$ cat src/rtl/i2c_pkg.sv
// Shared I2C definitions for the target register port and the write master.
// Optional read support is compiled in when I2C_TARGET_READ_EN is defined.
package i2c_pkg;

    localparam int unsigned BYTE_BITS = 8;
    localparam logic        I2C_ACK   = 1'b0;
    localparam logic        I2C_NACK  = 1'b1;

    typedef enum logic [3:0] {
        StIdle,
        StAddr,
        StAckAddr,
        StReg,
        StAckReg,
        StWdata,
        StAckData,
        StIgnore
`ifdef I2C_TARGET_READ_EN
        ,
        StRdata,
        StAckMaster
`endif
    } i2cState_t;

    // Appends one received bit to a partially shifted byte, MSB first.
    function automatic logic [7:0] shiftIn(input logic [7:0] cur, input logic bitIn);
        return {cur[6:0], bitIn};
    endfunction

endpackage

$ cat src/rtl/i2c_bus_monitor.sv
// I2C bus monitor: synchronises raw SCL/SDA, detects SCL edges and START/STOP.
// Shared by the target regardless of I2C_TARGET_READ_EN.
module i2c_bus_monitor #(
    parameter int unsigned SYNC_STAGES = 2  // minimum 2
) (
    input  logic clock50M,
    input  logic reset,
    input  logic scl_in,
    input  logic sda_in,
    output logic scl_rise,
    output logic scl_fall,
    output logic start_det,
    output logic stop_det,
    output logic sda_sync
);

    logic [SYNC_STAGES-1:0] sclPipe;
    logic [SYNC_STAGES-1:0] sdaPipe;
    logic                   sclSync;
    logic                   sclPrev;
    logic                   sdaPrev;

    // Synchroniser chains plus one extra sample of each for edge detection.
    // Reset to the idle bus level so reset release creates no false edges.
    always_ff @(posedge clock50M or posedge reset) begin
        if (reset) begin
            sclPipe <= '1;
            sdaPipe <= '1;
            sclPrev <= 1'b1;
            sdaPrev <= 1'b1;
        end else begin
            sclPipe <= {sclPipe[SYNC_STAGES-2:0], scl_in};
            sdaPipe <= {sdaPipe[SYNC_STAGES-2:0], sda_in};
            sclPrev <= sclSync;
            sdaPrev <= sda_sync;
        end
    end

    assign sclSync  = sclPipe[SYNC_STAGES-1];
    assign sda_sync = sdaPipe[SYNC_STAGES-1];

    assign scl_rise  = sclSync & ~sclPrev;
    assign scl_fall  = ~sclSync & sclPrev;
    // SDA may only move while SCL is low; a move with SCL held high is a bus condition.
    assign start_det = sclSync & sclPrev & sdaPrev & ~sda_sync;
    assign stop_det  = sclSync & sclPrev & ~sdaPrev & sda_sync;

endmodule

$ cat src/rtl/i2c_target_regs.sv
// I2C target register port: address match, register pointer, auto-incrementing
// byte writes into an external register file. Define I2C_TARGET_READ_EN to add
// the read form (0x73) that streams reg_rd_data back to the master.
module i2c_target_regs
    import i2c_pkg::*;
#(
    parameter logic [6:0]  SLAVE_ADDR  = 7'h39,
    parameter int unsigned SYNC_STAGES = 2
) (
    input  logic       clock50M,
    input  logic       reset,
    input  logic       scl_in,
    input  logic       sda_in,
    output logic       sda_pull_low,
    output logic       reg_wr_en,
    output logic [7:0] reg_addr,
    output logic [7:0] reg_wr_data,
    input  logic [7:0] reg_rd_data,
    output logic       busy
);

    logic       sclRise;
    logic       sclFall;
    logic       startDet;
    logic       stopDet;
    logic       sdaSync;

    i2cState_t  state;
    logic [3:0] bitCount;
    logic [7:0] shifter;
    logic [7:0] rxByte;
    logic       lastBit;
    logic       ackPhase;   // 0: waiting for 8th fall, 1: holding ACK until 9th fall
    logic       wrPending;  // delays the strobe one cycle past the 8th sample
`ifdef I2C_TARGET_READ_EN
    logic       isRead;
`else
    logic       unusedRdData;
    assign unusedRdData = ^reg_rd_data;
`endif

    i2c_bus_monitor #(
        .SYNC_STAGES(SYNC_STAGES)
    ) busMonitor (
        .clock50M  (clock50M),
        .reset     (reset),
        .scl_in    (scl_in),
        .sda_in    (sda_in),
        .scl_rise  (sclRise),
        .scl_fall  (sclFall),
        .start_det (startDet),
        .stop_det  (stopDet),
        .sda_sync  (sdaSync)
    );

    assign rxByte  = shiftIn(shifter, sdaSync);
    assign lastBit = (bitCount == 4'(BYTE_BITS - 1));

    // Protocol FSM with registered bus and register-file outputs.
    always_ff @(posedge clock50M or posedge reset) begin
        if (reset) begin
            state        <= StIdle;
            bitCount     <= '0;
            shifter      <= '0;
            ackPhase     <= 1'b0;
            wrPending    <= 1'b0;
            sda_pull_low <= 1'b0;
            reg_wr_en    <= 1'b0;
            reg_addr     <= '0;
            reg_wr_data  <= '0;
            busy         <= 1'b0;
`ifdef I2C_TARGET_READ_EN
            isRead       <= 1'b0;
`endif
        end else begin
            reg_wr_en <= wrPending;
            wrPending <= 1'b0;
            if (startDet) begin
                state        <= StAddr;
                bitCount     <= '0;
                ackPhase     <= 1'b0;
                sda_pull_low <= 1'b0;
                busy         <= 1'b1;
            end else if (stopDet) begin
                state        <= StIdle;
                bitCount     <= '0;
                ackPhase     <= 1'b0;
                sda_pull_low <= 1'b0;
                busy         <= 1'b0;
            end else begin
                unique case (state)
                    StIdle, StIgnore: begin
                    end
                    StAddr: begin
                        if (sclRise) begin
                            shifter <= rxByte;
                            if (lastBit) begin
                                bitCount <= '0;
                                ackPhase <= 1'b0;
                                if (rxByte[7:1] == SLAVE_ADDR && !rxByte[0]) begin
                                    state <= StAckAddr;
`ifdef I2C_TARGET_READ_EN
                                    isRead <= 1'b0;
                                end else if (rxByte[7:1] == SLAVE_ADDR) begin
                                    state  <= StAckAddr;
                                    isRead <= 1'b1;
`endif
                                end else begin
                                    state <= StIgnore;
                                end
                            end else begin
                                bitCount <= bitCount + 4'd1;
                            end
                        end
                    end
                    StAckAddr: begin
                        if (sclFall) begin
                            if (!ackPhase) begin
                                sda_pull_low <= ~I2C_ACK;
                                ackPhase     <= 1'b1;
                            end else begin
                                ackPhase <= 1'b0;
`ifdef I2C_TARGET_READ_EN
                                if (isRead) begin
                                    // First data bit goes out in place of the ACK release.
                                    sda_pull_low <= ~reg_rd_data[7];
                                    shifter      <= {reg_rd_data[6:0], 1'b0};
                                    bitCount     <= '0;
                                    state        <= StRdata;
                                end else
`endif
                                begin
                                    sda_pull_low <= 1'b0;
                                    state        <= StReg;
                                end
                            end
                        end
                    end
                    StReg: begin
                        if (sclRise) begin
                            shifter <= rxByte;
                            if (lastBit) begin
                                reg_addr <= rxByte;
                                bitCount <= '0;
                                ackPhase <= 1'b0;
                                state    <= StAckReg;
                            end else begin
                                bitCount <= bitCount + 4'd1;
                            end
                        end
                    end
                    StAckReg: begin
                        if (sclFall) begin
                            if (!ackPhase) begin
                                sda_pull_low <= ~I2C_ACK;
                                ackPhase     <= 1'b1;
                            end else begin
                                sda_pull_low <= 1'b0;
                                ackPhase     <= 1'b0;
                                state        <= StWdata;
                            end
                        end
                    end
                    StWdata: begin
                        if (sclRise) begin
                            shifter <= rxByte;
                            if (lastBit) begin
                                reg_wr_data <= rxByte;
                                wrPending   <= 1'b1;
                                bitCount    <= '0;
                                ackPhase    <= 1'b0;
                                state       <= StAckData;
                            end else begin
                                bitCount <= bitCount + 4'd1;
                            end
                        end
                    end
                    StAckData: begin
                        if (sclFall) begin
                            if (!ackPhase) begin
                                sda_pull_low <= ~I2C_ACK;
                                ackPhase     <= 1'b1;
                            end else begin
                                sda_pull_low <= 1'b0;
                                ackPhase     <= 1'b0;
                                reg_addr     <= reg_addr + 8'd1;
                                state        <= StWdata;
                            end
                        end
                    end
`ifdef I2C_TARGET_READ_EN
                    StRdata: begin
                        if (sclRise) begin
                            bitCount <= bitCount + 4'd1;
                        end else if (sclFall) begin
                            if (bitCount == 4'(BYTE_BITS)) begin
                                // Release SDA so the master can ACK/NACK.
                                sda_pull_low <= 1'b0;
                                bitCount     <= '0;
                                ackPhase     <= 1'b0;
                                state        <= StAckMaster;
                            end else begin
                                sda_pull_low <= ~shifter[7];
                                shifter      <= {shifter[6:0], 1'b0};
                            end
                        end
                    end
                    StAckMaster: begin
                        if (sclRise) begin
                            if (sdaSync == I2C_NACK) begin
                                state <= StIgnore;
                            end else begin
                                reg_addr <= reg_addr + 8'd1;
                                ackPhase <= 1'b1;
                            end
                        end else if (sclFall && ackPhase) begin
                            // reg_rd_data has settled for the new pointer by now.
                            ackPhase     <= 1'b0;
                            sda_pull_low <= ~reg_rd_data[7];
                            shifter      <= {reg_rd_data[6:0], 1'b0};
                            bitCount     <= '0;
                            state        <= StRdata;
                        end
                    end
`endif
                    default: state <= StIdle;
                endcase
            end
        end
    end

endmodule
$ cat config.mk
export PLATFORM = ihp-sg13g2
export DESIGN_NAME = i2c_target_regs
export DESIGN_NICKNAME = d
export VERILOG_FILES = /design/src/rtl/i2c_pkg.sv /design/src/rtl/i2c_bus_monitor.sv /design/src/rtl/i2c_target_regs.sv
export SDC_FILE = /design/constraint.sdc
export NUM_CORES = 1
export LEC_CHECK = 0
export CAP_MARGIN = 25
export CORE_MARGIN = 35
export CORE_UTILIZATION = 55
export CTS_CLUSTER_DIAMETER = 150
export DETAILED_ROUTE_END_ITERATION = 10
export DONT_BUFFER_PORTS = 1
export HOLD_SLACK_MARGIN = 0.05
export PLACE_DENSITY = 0.85
export SYNTH_ARGS = -nofsm -noshare
export SYNTH_HDL_FRONTEND = slang
export SYNTH_HIERARCHICAL = 1
export SYNTH_SLANG_ARGS = --single-unit
$ cat constraint.sdc
create_clock -name clock50M -period 3 [get_ports clock50M]
set_input_delay 0.15 -clock clock50M [delete_from_list [all_inputs] [get_ports clock50M]]
set_output_delay 0.15 -clock clock50M [all_outputs]
set_load 0.05 [all_outputs]
==> results.cfg, run 1 <==
[power_and_ir_drop]
leakage_nw = 144
pwr_density_cell_mw_per_mm2 = 340
power_mw = 1.21
ir_worst_vdd_mv = 2.27
switching_share_pct = 18.2
p_int_mw = 0.989
p_switching_mw = 0.221
p_comb_share_pct = 7.5
seq_power_share_pct = 72.7
power_frac_clock_pct = 19.8

[sta]
drv_fanout = 0
fin_skew_ns = 0.00960
finalSetupViolCount = 0
tightest_slew_ns = 0.331
worst_slack_ns = 1.49
tns_ns = 0
fmax_mhz = 661
rsz0062_at_grt = false
hold_viol_final = 0
slew_headroom_pct = 86.8
finalCritPeriodShare_pct = 50.4
hold_ws_ns = 0.172
layout_min_cycle_time_ns = 1.51
timing.final.max_slew_violations = 0

[synth]
synthMuxAreaShare_pct = 8.16
synth-compound-area-share_pct = 10.1
synth_comb_area_leader = simple AND/OR/NAND/NOR gates
synth.net_count = 183
yosysWarnings = 4
yosys.area_share.xor_xnor_pct = 1.31
synthCells = 171
synth_cell_types = 28
synth.ff_latch_count = 41
ys_seq_area_share_pct = 60.2
syn-cell-area_mm2 = 0.00333
synth-simple-area-share_pct = 16.1
avgSynthCellArea_um2 = 19.5

[setup_path]
path_cells = nor2b_1, nand4_1, or3_1, a21oi_2, buf_1, buf_1, nand2b_1, a22oi_1
ff2ff_setup_slack_ns = 1.49
cp_common_cell = buf_1
reg2regPathDepth = 8
critPathLaunchType = flop
max_stage_delay_ns = 0.23
cp.required_ns = 3.09
critical_path_class = flop to flop
critPathSlowestCell = dfrbpq_1
crit_path_end_kind = flop
crit_fanout = 7
cp.arrival_ns = 1.60

[global_route]
grt_use_total_pct = 3.46
grt_pass1_wl_um = 8520
antenna_found_initial = 0
first_global_vias = 1284
grt_remaining_overflow = 0
grt_max_degree = 9

[route]
dr_wl_metal4_um = 123
wl_metal2_um = 2890
drcViolationCount = 0
wl_metal3_um = 2420
ant_nets = 0
wirelength_um = 5430
firstDrtPassIters = 4
vias = 1288
wl_per_cell_um = 27.9
drt_first_iter_violations = 71
vias_per_cell = 6.61

[die]
tap-cell-count = 0
io_pins = 31
dieWidth_um = 148
placementRows = 19
start_util_pct = 59.7
core_area_mm2 = 0.00558
die_height_um = 148
die_area_mm2 = 0.0219

[hold_path]
holdCritPathClass = primary input to asynchronous set/reset pin

[cells_and_area]
layout-drive-gt1-share_pct = 7.18
final_common_cell = dfrbpq_1
layoutNonFillerInstCount = 195
mostFrequentLayoutCells = dfrbpq_1, inv_1, nand2_1
nets = 202
postLayoutCellArea_mm2 = 0.00356
syn_to_final_growth_pct = 6.69
postLayoutCoreUtil_pct = 63.7
diodes = 0

[cts]
cts_setup_buffers = 0
path_clk_slew_ns = 0.05
clock_latency_ns = 0.22
hold_buffers = 2
clkSinkCount = 41
cts_buffer_depth = 2
cts_tree = built
ctsResizeCount = 0
cts_buffers = 9
cts-root-buf = buf_4
htree_levels = 3

[status]
outcome = finished, final reports clean

[place]
portBuffers = 0
dp_hpwl_um = 4170
post_dp_cell_area_mm2 = 0.00336
dpl.cell_count = 177
dpl_worst_slack_ns = 1.55
place.gp.congestion = 0.495

[flow_run]
cap_violations = 0
[cells by family after synthesis]
group,count (synthesis)
compound gates,35
simple gates,58
buf+inv,19
xor+xnor,3
mux,15
flops,41
[sequential cells by signal, summed over array words and instances, names as in the netlist, 2 cells and up]
register,cells
reg_wr_data,8
state,3
reg_addr,8
busMonitor/sclPipe,2
shifter,7
busMonitor/sdaPipe,2
bitCount,4
[worst max-delay path: cells and delay by family, from the launching register on]
kind                   cells  cell delay (ns)
AOI/OAI and AO/OA          2             0.23
buffers and inverters      2             0.30
DFF                        1             0.23
and+or+nand+nor            4             0.61
[power groups by stage]
stage | registers, mW | logic, mW | clock network, mW
6_report | 0.879 | 0.0909 | 0.240
5_1_grt | 0.887 | 0.101 | 0.265
4_1_cts | 0.880 | 0.0908 | 0.244
3_5_place_dp | 0.890 | 0.0878 | 0
3_3_place_gp | 0.886 | 0.0846 | 0
2_1_floorplan | 0.872 | 0.0751 | 0
[worst paths after layout]
check	from	end
setup reg to reg	busMonitor/sclPrev	reg_addr[7]
max in group asynchronous	reset	shifter[4]
setup / recovery	busMonitor/sclPrev	reg_addr[7]
min in group clock50M	busMonitor/sclPipe[0]	busMonitor/sclPipe[1]
hold / removal	reset	busMonitor/sclPrev
hold reg to reg	busMonitor/sclPipe[0]	busMonitor/sclPipe[1]
[layer usage]
layer   track usage [%]  part of all wire [%]  up-vias
Metal3             5.64                    44       29
Metal5                0                     0        -
Metal1                -                     -      669
Metal2             8.51                    53      590
Metal4                0                   2.3        0
[final cells by class]
class	instances	area (µm²)
Clock inverter	7	38.1
Inverter	15	87.1
Fill cell	278	2030
Sequential cell	41	2010
Multi-Input combinational cell	111	1190
Clock buffer	9	131
Timing Repair Buffer	12	105
[cells in the mapped netlist, drive strengths merged]
master,instances,area (µm²)
a22oi,3,32.5
and3,2,25.4
xnor2,2,29.0
and2,1,9.07
inv,15,87.1
o21ai,14,127
nor2,7,50.8
nand3,8,72.6
nand2b,4,41.7
or3,1,12.7
and4,1,14.5
a21o,2,25.4
buf,4,50.8
nor4,3,54.4
or2,2,18.1
nor3,2,18.1
nor2b,5,45.4
nand4,4,43.5
dfrbpq,41,2010
nand2,18,131
a21oi,16,151
mux2,15,272
xor2,1,14.5
Power figures use the tool's default switching activity.
==> run 2: changes to the inputs <==
==> constraint.sdc (replaced) <==
create_clock -name clock50M -period 1.6 [get_ports clock50M]
set_input_delay 0.08 -clock clock50M [delete_from_list [all_inputs] [get_ports clock50M]]
set_output_delay 0.08 -clock clock50M [all_outputs]
set_load 0.05 [all_outputs]
==> run 2 against run 1 <==
  * Sequential power rose by 88%
  * Clock power rose by 87%
  * Routed wire length fell by 0.66%
  * Register-to-register slack got worse by 1.3 ns
  * Maximum frequency rose by 8.7%
  * Sequential share of layout area fell by 0.60 points
  * Setup slack got worse by 1.3 ns
  * Critical path depth fell by 2
  * Total power rose by 88%
  * Critical endpoint is now reg_wr_data[7]
  * Highest routed layer unchanged
==> results.cfg, run 2 (synthesis gave the netlist of run 1 again) <==
[status]
outcome = finished, final reports clean

[sta]
layout_min_cycle_time_ns = 1.39
finalCritPeriodShare_pct = 87.0
finalSetupViolCount = 0
fmax_mhz = 719
drv_fanout = 0
rsz0062_at_grt = false
tns_ns = 0
tightest_slew_ns = 0.330
fin_skew_ns = 0.00552
slew_headroom_pct = 86.9
timing.final.max_slew_violations = 0
hold_viol_final = 0

[setup_path]
crit_fanout = 5
critPathLaunchType = flop
crit_path_end_kind = flop
ff2ff_setup_slack_ns = 0.21
cp.required_ns = 1.70
critical_path_class = flop to flop
cp.arrival_ns = 1.50

[cells_and_area]
layout-drive-gt1-share_pct = 7.50
final_common_cell = dfrbpq_1
mostFrequentLayoutCells = dfrbpq_1, inv_1, nand2_1
multi_input_area_mm2 = 0.00119
syn_to_final_growth_pct = 7.83
nets = 207
postLayoutCoreUtil_pct = 64.4
diodes = 0
top_regs = reg_addr: 8 flops, reg_wr_data: 8 flops, shifter: 7 flops
fillers = 264
regArea_mm2 = 0.00201

[die]
die_area_mm2 = 0.0219
dieWidth_um = 148
tap-cell-count = 0
die_height_um = 148
placementRows = 19
core_area_mm2 = 0.00558
start_util_pct = 59.7
io_pins = 31

[global_route]
grt_use_total_pct = 3.53
grt_max_degree = 9
antenna_found_initial = 0
first_global_vias = 1312
grt_remaining_overflow = 0
grt_pass1_wl_um = 8530

[route]
wl_per_cell_um = 27.0
ant_nets = 0
vias = 1314
drcViolationCount = 0
vias_per_cell = 6.57
firstDrtPassIters = 4
wirelength_um = 5400
drt_first_iter_violations = 99

[power_and_ir_drop]
ir_worst_vdd_mv = 4.33
power_frac_clock_pct = 19.8
switching_share_pct = 18.3
p_switching_mw = 0.416
seq_power_share_pct = 72.4
pwr_density_cell_mw_per_mm2 = 632
leakage_nw = 144
p_comb_share_pct = 7.8
p_int_mw = 1.86

[hold_path]
holdCritPathClass = primary input to asynchronous set/reset pin

[cts]
hold_buffers = 2
cts-root-buf = buf_4
path_clk_slew_ns = 0.05
cts_buffers = 9
ctsResizeCount = 0
cts_tree = built
clkSinkCount = 41
htree_levels = 3
clock_latency_ns = 0.23
cts_setup_buffers = 0
cts_buffer_depth = 2

[flow_run]
cap_violations = 0

[place]
portBuffers = 0
dp_hpwl_um = 4240
place.gp.congestion = 0.495
-- run 2: power by group through the flow --
| stage | combinational (mW) | sequential [mW] | clock, mW |
|---|---|---|---|
| after floorplan | 0.141 | 1.64 | 0 |
| after global placement | 0.163 | 1.66 | 0 |
| after detailed placement | 0.171 | 1.66 | 0 |
| after CTS | 0.175 | 1.65 | 0.458 |
| after global routing | 0.195 | 1.66 | 0.499 |
| final | 0.176 | 1.65 | 0.450 |
-- run 2: final timing paths --
path | start | endpoint | cells after the start
setup reg to reg | busMonitor/sclPrev | reg_wr_data[7] | 6
min in group clock50M | wrPending | reg_wr_en | 0
hold reg to reg | wrPending | reg_wr_en | 0
setup / recovery | busMonitor/sclPrev | reg_wr_data[7] | 6
hold / removal | reset | state[0] | 1
max in group asynchronous | reset | reg_wr_data[7] | 3
-- run 2: per-stage QoR --
stage / hold slack (ns) / std cells / cell area [µm²] / setup slack, ns / total power [mW]
floorplan: 0.131 / 171 / 3330 / 0.429 / 1.78
detailed placement: 0.134 / 182 / 3390 / 0.255 / 1.84
finish: 0.105 / 200 / 3600 / 0.208 / 2.27
CTS: 0.104 / 200 / 3600 / 0.214 / 2.28
global placement: 0.135 / 182 / 3390 / 0.283 / 1.82
global route: 0.0956 / 200 / 3600 / 0.0557 / 2.35
-- run 2: critical path: stages (launching register included) --
cell and delay [ns]:
dfrbpq_1 0.22, nor2b_1 0.14, nand4_1 0.19, nor2_1 0.18, and2_1 0.21, buf_2 0.15
mux2_1 0.17
-- run 2: cell type report --
cell class	instances	area share, %
clock buffer	9	3.63
clock inverter	7	1.06
inverter	15	2.42
multi-input combinational	111	33.0
sequential	41	55.9
timing repair buffer	17	3.99
-- run 2: metal layers --
metal	vias up	wire length [µm]	track usage, %
Metal5	-	0	0
Metal4	0	198	0.101
Metal3	42	2460	6.01
Metal2	596	2740	8.23
Metal1	676	-	-
